`src/rtl/feed_arb_pkg.sv`:
```
// feed_arb_pkg: shared constants and the round-robin pick helper for feed_arbiter.
package feed_arb_pkg;

  localparam int DEF_NUM_FEEDS      = 4;
  localparam int DEF_GAP_CYCLES     = 2;
  localparam int DEF_TIMEOUT_CYCLES = 64;
  localparam int MAX_FEEDS          = 8;

  localparam logic [1:0] ST_IDLE = 2'd0;
  localparam logic [1:0] ST_XFER = 2'd1;
  localparam logic [1:0] ST_GAP  = 2'd2;

  // First requester at or after ptr, wrapping modulo n. Scanning from the far
  // end lets the closest requester overwrite the result last.
  function automatic logic [2:0] rr_pick(input logic [MAX_FEEDS-1:0] req,
                                         input logic [2:0] ptr,
                                         input int n);
    int idx;
    logic [2:0] pick;
    pick = '0;
    for (int i = MAX_FEEDS - 1; i >= 0; i--) begin
      if (i < n) begin
        idx = (int'(ptr) + i) % n;
        if (req[3'(idx)]) pick = 3'(idx);
      end
    end
    return pick;
  endfunction

endpackage

```
`src/rtl/rr_pick_comb.sv`:
```
// rr_pick_comb: combinational round-robin priority encoder.
module rr_pick_comb
  import feed_arb_pkg::*;
#(
  parameter  int NUM_FEEDS = DEF_NUM_FEEDS,
  localparam int FIDW      = $clog2(NUM_FEEDS)
) (
  input  logic [NUM_FEEDS-1:0] req,
  input  logic [FIDW-1:0]      ptr,
  output logic [FIDW-1:0]      grant,
  output logic                 any_req
);

  logic [2:0] pick;

  // Search from ptr upward and report whether anyone is asking at all.
  always_comb begin
    pick    = rr_pick(MAX_FEEDS'(req), 3'(ptr), NUM_FEEDS);
    grant   = FIDW'(pick);
    any_req = |req;
  end

endmodule

```
`src/rtl/feed_arbiter.sv`:
```
// feed_arbiter: packet-granular round-robin arbiter in front of the parse chain.
// One feed owns the output for a whole frame; a fixed idle gap follows each frame.
// Optional stall watchdog built when FEED_TIMEOUT_EN is defined.
//
// state   | meaning
// IDLE    | no grant; pick the next requester from rr_ptr
// XFER    | granted feed streams bytes until its last byte
// GAP     | forced idle cycles so the parser returns to its header state
module feed_arbiter
  import feed_arb_pkg::*;
#(
  parameter  int NUM_FEEDS      = DEF_NUM_FEEDS,
  parameter  int GAP_CYCLES     = DEF_GAP_CYCLES,
  parameter  int TIMEOUT_CYCLES = DEF_TIMEOUT_CYCLES,
  localparam int FIDW           = $clog2(NUM_FEEDS)
) (
  input  logic                   clk,
  input  logic                   rst,
  input  logic [NUM_FEEDS*8-1:0] feed_data,
  input  logic [NUM_FEEDS-1:0]   feed_valid,
  input  logic [NUM_FEEDS-1:0]   feed_last,
  output logic [NUM_FEEDS-1:0]   feed_ready,
  output logic [7:0]             data_out,
  output logic                   valid_out,
  output logic                   last_out,
  output logic [FIDW-1:0]        grant_id,
  output logic                   busy,
  output logic                   abort_out
);

  logic [1:0]      state;
  logic [FIDW-1:0] rr_ptr;
  logic [FIDW-1:0] pick;
  logic            any_req;
  logic [3:0]      gap_cnt;
  logic [7:0]      lane [NUM_FEEDS];
  logic [7:0]      sel_data;
  logic            sel_valid;
  logic            sel_last;
  logic            accept;
  logic            stall_hit;
  logic [FIDW-1:0] next_ptr;

  rr_pick_comb #(.NUM_FEEDS(NUM_FEEDS)) u_pick (
    .req     (feed_valid),
    .ptr     (rr_ptr),
    .grant   (pick),
    .any_req (any_req)
  );

  // Split the flat data bus into per-feed byte lanes.
  always_comb begin
    for (int i = 0; i < NUM_FEEDS; i++) lane[i] = feed_data[8*i +: 8];
  end

  // Mux the granted feed and decide whether its byte is taken this cycle.
  always_comb begin
    sel_data  = lane[grant_id];
    sel_valid = feed_valid[grant_id];
    sel_last  = feed_last[grant_id];
    accept    = (state == ST_XFER) && sel_valid;
    next_ptr  = (grant_id == FIDW'(NUM_FEEDS - 1)) ? '0 : grant_id + FIDW'(1);
  end

  // Only the granted feed sees ready, and only while transferring.
  always_comb begin
    feed_ready = '0;
    if (state == ST_XFER) feed_ready[grant_id] = 1'b1;
  end

  assign busy = (state == ST_XFER) || (state == ST_GAP);

`ifdef FEED_TIMEOUT_EN
  localparam int TOW = $clog2(TIMEOUT_CYCLES + 1);

  logic [TOW-1:0] stall_cnt;
  logic           abort_q;

  assign stall_hit = (state == ST_XFER) && !accept &&
                     (stall_cnt == TOW'(TIMEOUT_CYCLES - 1));
  assign abort_out = abort_q;

  // Count consecutive mid-frame cycles without a byte; fire once at the limit.
  always_ff @(posedge clk) begin
    if (rst || state != ST_XFER || accept) stall_cnt <= '0;
    else                                   stall_cnt <= stall_cnt + TOW'(1);
    abort_q <= !rst && stall_hit;
  end
`else
  // Watchdog not built: a stalled feed keeps the grant. The parameter is kept
  // so both builds share one interface; the compare is constant false.
  assign stall_hit = 1'b0;
  assign abort_out = (TIMEOUT_CYCLES < 0);
`endif

  // Register each accepted byte toward the parser (one-cycle latency).
  always_ff @(posedge clk) begin
    if (rst) begin
      data_out  <= '0;
      valid_out <= 1'b0;
      last_out  <= 1'b0;
    end else begin
      valid_out <= accept;
      last_out  <= accept && sel_last;
      if (accept) data_out <= sel_data;
    end
  end

  // Arbitration FSM with the post-frame gap down-counter.
  always_ff @(posedge clk) begin
    if (rst) begin
      state    <= ST_IDLE;
      grant_id <= '0;
      rr_ptr   <= '0;
      gap_cnt  <= '0;
    end else begin
      case (state)
        ST_IDLE: begin
          if (any_req) begin
            grant_id <= pick;
            state    <= ST_XFER;
          end
        end
        ST_XFER: begin
          if ((accept && sel_last) || stall_hit) begin
            rr_ptr  <= next_ptr;
            gap_cnt <= 4'(GAP_CYCLES - 1);
            state   <= ST_GAP;
          end
        end
        ST_GAP: begin
          if (gap_cnt == '0) state <= ST_IDLE;
          else               gap_cnt <= gap_cnt - 4'd1;
        end
        default: state <= ST_IDLE;
      endcase
    end
  end

endmodule

```
`config.mk`:
```
export PLATFORM = ihp-sg13g2
export DESIGN_NAME = feed_arbiter
export DESIGN_NICKNAME = d
export VERILOG_FILES = /design/src/rtl/feed_arb_pkg.sv /design/src/rtl/rr_pick_comb.sv /design/src/rtl/feed_arbiter.sv
export SDC_FILE = /design/constraint.sdc
export NUM_CORES = 1
export LEC_CHECK = 0
export BUFFER_PORTS_ARGS = -buffer_cell sg13g2_buf_2
export CAP_MARGIN = 25
export CELL_PAD_IN_SITES_DETAIL_PLACEMENT = 0
export CELL_PAD_IN_SITES_GLOBAL_PLACEMENT = 1
export CORE_MARGIN = 24
export CORE_UTILIZATION = 39
export CTS_BUF_LIST = sg13g2_buf_4 sg13g2_buf_8
export DETAILED_ROUTE_END_ITERATION = 8
export PLACE_DENSITY = 0.94
export SLEW_MARGIN = 25
export SYNTH_ARGS = -nofsm -noshare
export SYNTH_HDL_FRONTEND = slang
export SYNTH_SLANG_ARGS = --single-unit
export TNS_END_PERCENT = 1
```
`constraint.sdc`:
```
create_clock -name clk -period 1.3 [get_ports clk]
set_input_delay 0.195 -clock clk [delete_from_list [all_inputs] [get_ports clk]]
set_output_delay 0.195 -clock clk [all_outputs]
set_load 0.01 [all_outputs]
```
==> results of run 1 <==
==> stage by stage <==
step / setup slack, ps / cell area (sq um) / util, %
after CTS: 107 / 2990 / 54.6
after detailed placement: 112 / 2920 / 53.2
final: 116 / 2990 / 54.6
after floorplan: 236 / 2440 / -
after global placement: 141 / 2920 / 53.2
after global routing: 38.7 / 2990 / 54.6
==> cell usage after synthesis (all sizes together) <==
library cell,instances,area (sq um)
nand3b,1,12.7
mux4,10,381
or4,1,14.5
mux2,3,54.4
a21o,1,12.7
nor4,3,32.7
or3,1,12.7
tielo,1,7.26
o21ai,3,27.2
tiehi,1,7.26
buf,9,114
nand2b,7,63.5
nor2b,7,67.1
nand2,21,156
nor3,5,45.4
nor2,9,72.6
dfrbpq,20,980
a21oi,15,136
inv,4,21.8
nand3,1,9.07
xnor2,1,14.5
a221oi,2,29.0
and2,3,27.2
==> cells by family after synthesis <==
group,Yosys count
other cells,2
compound gates,21
flops,20
buf+inv,13
mux,13
simple gates,59
xor+xnor,1
==> metal layers <==
layer / share of wire, % / routed length [microns] / GRT usage, %
Metal5: 0 / 0 / 0
Metal4: 0.98 / 53 / 0
Metal2: 44 / 2380 / 9.91
Metal3: 55 / 2970 / 9.30
==> worst min path at each step <==
stage	startpoint	endpoint	cells after the start
finish	rst	gap_cnt[3]$_SDFFE_PP0P_	4
global route	rst	gap_cnt[3]$_SDFFE_PP0P_	4
CTS	rst	gap_cnt[3]$_SDFFE_PP0P_	4
detailed placement	data_out[7]$_SDFFE_PP0P_	data_out[7]$_SDFFE_PP0P_	2
global placement	data_out[0]$_SDFFE_PP0P_	data_out[0]$_SDFFE_PP0P_	2
floorplan	data_out[0]$_SDFFE_PP0P_	data_out[0]$_SDFFE_PP0P_	2
==> cells in the final DEF, fill, tap and decap left out, types with 3 or more instances in the layout <==
cell type	instances
buf_2	60
nand2_1	20
dfrbpq_1	20
tiehi	20
a21oi_1	15
mux4_1	10
nand2b_1	7
nor2_1	7
buf_1	7
nor2b_1	6
nor3_1	5
buf_4	5
inv_1	4
and2_1	3
o21ai_1	3
nor4_1	3
mux2_1	3
==> tightest hold or removal path, cell delays in order <==
cell	delay (ps)
buf_2	80
nor2b_1	50
nand2b_1	40
nor2b_1	30
==> power breakdown <==
group          internal (mW)  switching [mW]
Sequential             0.881          0.0212
Clock                  0.141           0.133
Combinational          0.149           0.121
Total                   1.17           0.276
==> state kept, by name, indices dropped and copies added, names as in the netlist <==
signal     flops
data_out       8
gap_cnt        4
grant_id       2
last_out       1
rr_ptr         2
state          2
valid_out      1
==> cell type report <==
type	count	area, sq um	share of cell area, %
Multi-Input combinational cell	94	1170	39.1
Sequential cell	20	980	32.8
Timing Repair Buffer	67	595	19.9
Tie cell	21	152	5.10
Clock buffer	5	72.6	2.43
Inverter	4	21.8	0.728
==> results.yml, run 1 <==
sta:
  tns_ps: 0
  finalClockSkew_ps: 4.05
  slew_viol_final: 0
  hold_violations: 0
  holdWs_ps: 241
  min_period_ps: 1180
  drv_fanout: 0
  fin_crit_sh_pct: 91.1
  setup_violations: 0
  fmax_mhz: 845
  tightest_slew_ps: 282
  rsz0062_at_grt: "false"
  slew_headroom_pct: 88.8
worst_setup_path:
  worstPathArrival_ps: 1260
  required_ps: 1370
  endpoint: "rr_ptr[0]$_SDFFE_PP0P_"
  critPathMaxFanout: 6
  r2r_slack_ps: 120
  r2r_cells: 4
  crit_chain: "mux4_1, nand3_1, mux2_1, nor2_2"
  worstReg2RegStart: "grant_id[1]$_SDFFE_PP0P_"
  cp.depth: 4
  crit_buf_inv: 0
  end_kind: "register"
  critPathLaunch: "grant_id[1]$_SDFFE_PP0P_"
  path_delay_family: "multiplexers"
  max_stage_delay_ps: 280
  cp-start-kind: "register"
  path_class: "register to register"
  r2r-end: "rr_ptr[0]$_SDFFE_PP0P_"
  crit_slowest_cell: "dfrbpq_1"
cts:
  cts_setup_buffers: 0
  numCtsBuffers: 5
  cts_resized: 0
  clockBufferDepth: 2
  clkTransAtPathRegs_ps: 40
  cts-root-buf: "buf_4"
  h-tree-depth: 2
  worstSkewPairLatency_ps: 190
  cts_tree: "built"
  hold_buffers: 0
  clock_sinks: 20
global_routing:
  gr-total-overflow: 0
  grt_pass1_vias: 1177
  grt_util_all_layers_pct: 4.80
  antenna_found_initial: 0
  grt_max_degree: 9
  grt_pass1_wl_microns: 7990
detailed_routing:
  first_iter_violations: 86
  num_vias: 1135
  first_pass_iters: 4
  wirelength_microns: 5410
  drc: 0
  via_per_inst: 5.38
  ant_nets: 0
  routedWlPerCell_microns: 25.6
logic_synthesis:
  syn_area_sq_um: 2300
  postSynthAreaPerCell_sq_um: 17.8
  synth_xor_area_share_pct: 0.631
  synth_comb_area_leader: "simple AND/OR/NAND/NOR gates"
  ys_ff_latch: 20
  synthMuxAreaShare_pct: 18.9
  ys_types: 29
  synth_simple_gate_area_share_pct: 22.3
  synth_compound_gate_area_share_pct: 8.92
  ys_warn_count: 1
  syn_inst: 129
  synth_seq_area_share_pct: 42.6
placement:
  dp.cells: 206
  place_congestion: 0.612
  port_buffers: 58
  dp_hpwl_microns: 4650
die:
  n_tap_cell: 0
  start_util_pct: 41.9
  coreArea_sq_um: 5480
  dieArea_sq_um: 15600
  die_w_microns: 125
  boundaryPins: 60
  row_count: 19
  die_h_microns: 125
cells_and_area:
  fillers: 333
  finalNonFillerCells: 211
  area_delta_synth_final_pct: 30.1
  layout-drive-gt1-share_pct: 32.7
  nets: 255
  antenna_cells: 0
power_and_ir_drop:
  p_leak_nw: 167
  powerDensity_nw_per_um2: 484
  p_total_mw: 1.45
  vdd_drop_max_mv: 3.75
flow_run:
  drv_cap: 0
run_status:
  status: "finished clean"
worst_hold_path:
  holdCritPathClass: "input port to register"
Power figures use the tool's default switching activity.
==> run 2, diff against run 1 <==
--- a/config.mk
+++ b/config.mk
@@ -13,7 +13,7 @@
 export CORE_UTILIZATION = 39
 export CTS_BUF_LIST = sg13g2_buf_4 sg13g2_buf_8
 export DETAILED_ROUTE_END_ITERATION = 8
-export PLACE_DENSITY = 0.94
+export PLACE_DENSITY = 0.8
 export SLEW_MARGIN = 25
 export SYNTH_ARGS = -nofsm -noshare
 export SYNTH_HDL_FRONTEND = slang
==> run 2 against run 1 <==
  * Clock skew about the same
  * Final area barely moved
  * Non-clock buffer count down 1
  * Clock power up 1%
  * Count of clock-buffer cells in the layout unchanged
  * First-iteration DRC count down 4.7%
  * Via count up 3.9%
  * Register-to-register slack improved by 20 ps
==> results.yml, run 2 (same netlist as run 1, synthesis figures left out) <==
global_routing:
  grt_util_metal3_pct: 8.30
  grt_max_degree: 9
  grtUsagemetal2_pct: 13.6
  antenna_found_initial: 0
  grt-busiest-layer: "Metal2"
  gr-total-overflow: 0
  grt_pass1_vias: 1228
  grt_pass1_wl_microns: 8910
  grt_util_all_layers_pct: 5.32
  grt_util_metal4_pct: 0
sta:
  fin_crit_sh_pct: 91.3
  fin_ws_ps: 113
  slew_viol_final: 0
  drv_fanout: 0
  slew_headroom_pct: 89.8
  holdWs_ps: 177
  tightest_slew_ps: 255
  min_period_ps: 1190
  rsz0062_at_grt: "false"
  finalClockSkew_ps: 4.26
  tns_ps: 0
  hold_violations: 0
  fmax_mhz: 843
  setup_violations: 0
worst_setup_path:
  worstPathArrival_ps: 990
  critPathMaxFanout: 8
  r2r_cells: 5
  r2r_slack_ps: 140
  end_kind: "primary output"
  cp-start-kind: "register"
  worstReg2RegStart: "grant_id[0]$_SDFFE_PP0P_"
  endpoint: "feed_ready[2]"
  required_ps: 1110
  critPathLaunch: "grant_id[1]$_SDFFE_PP0P_"
  r2r-end: "data_out[5]$_SDFFE_PP0P_"
  path_class: "register to primary output"
cts:
  worstSkewPairLatency_ps: 190
  cts-root-buf: "buf_4"
  cts_tree: "built"
  clockBufferDepth: 2
  clock_sinks: 20
  h-tree-depth: 2
  cts_setup_buffers: 0
  numCtsBuffers: 5
  clkTransAtPathRegs_ps: 40
die:
  die_h_microns: 125
  boundaryPins: 60
  dieArea_sq_um: 15600
  n_tap_cell: 0
  coreArea_sq_um: 5480
  row_count: 19
  die_w_microns: 125
  start_util_pct: 41.9
worst_hold_path:
  holdCritPathClass: "input port to register"
detailed_routing:
  routedWlPerCell_microns: 28.1
  first_pass_iters: 4
  via_per_inst: 5.61
  num_vias: 1179
  wirelength_microns: 5890
  first_iter_violations: 82
  ant_nets: 0
  drc: 0
power_and_ir_drop:
  p_total_mw: 1.46
  powerDensity_nw_per_um2: 487
  vdd_drop_max_mv: 2.32
  p_leak_nw: 169
cells_and_area:
  layout_commonest_cell: "buf_2"
  regMostFlops: "data_out"
  layout-drive-gt1-share_pct: 32.9
  largest_register_ffs: 8
  fin_area_sq_um: 2990
  area_delta_synth_final_pct: 30.0
  antenna_cells: 0
  layout_common_cells: "buf_2, nand2_1, dfrbpq_1, tiehi, a21oi_1"
  finalNonFillerCells: 210
  top_regs: "data_out (8), gap_cnt (4)"
  nets: 254
  finalCoreUtilization_pct: 54.5
placement:
  port_buffers: 58
  dp_hpwl_microns: 5030
  place_congestion: 0.601
  place_ws_ps: 167
  dp.cells: 205
  place_area_sq_um: 2910
flow_run:
  drv_cap: 0
run_status:
  status: "finished clean"
## run 2: changes by cell type in the layout (fill, tap and decap cells not counted), sizes merged
cell  before  now
buf       72   71
## run 2: worst min path at each step
| stage | depth (start not counted) | start | endpoint | slack [ps] |
|---|---|---|---|---|
| 2_1_floorplan | 2 | data_out[0]$_SDFFE_PP0P_ | data_out[0]$_SDFFE_PP0P_ | 300 |
| 3_3_place_gp | 2 | data_out[3]$_SDFFE_PP0P_ | data_out[3]$_SDFFE_PP0P_ | 290 |
| 3_5_place_dp | 2 | data_out[6]$_SDFFE_PP0P_ | data_out[6]$_SDFFE_PP0P_ | 290 |
| 4_1_cts | 2 | rst | state[0]$_SDFFE_PP0P_ | 170 |
| 5_1_grt | 2 | rst | state[0]$_SDFFE_PP0P_ | 160 |
| 6_report | 2 | rst | state[0]$_SDFFE_PP0P_ | 180 |
## run 2: worst max-delay path, stage by stage, from the launching register on
cell and delay (ps):
dfrbpq_1 250, buf_2 200, inv_1 80, nor3_1 150
buf_2 130
## run 2: layer usage
metal	vias up	part of all wire, %	wire (microns)
Metal5	-	0	0
Metal4	0	1.4	81
Metal3	21	45	2660
Metal2	536	54	3160
Metal1	622	-	-
## run 2: layout make-up
type                    count  area, sq um
fillers                   320         2490
multi-input cells          94         1170
flip-flops and latches     20          980
repair buffers             66          593
tie cells                  21          152
clock buffers               5         72.6
inverters                   4         21.8
## run 2: report_power, final
| part | internal, mW | total [mW] | switching [mW] |
|---|---|---|---|
| clock network | 0.141 | 0.279 | 0.138 |
| registers | 0.881 | 0.902 | 0.0211 |
| logic | 0.149 | 0.275 | 0.126 |
| total | 1.17 | 1.46 | 0.285 |
## run 2: timing repair
action | 4_1_cts | 5_1_grt
endpoints found under the hold margin | 0 | 0
setup endpoints to repair | 0 | 2
hold buffers | 0 | 0
resized for setup | 0 | 1
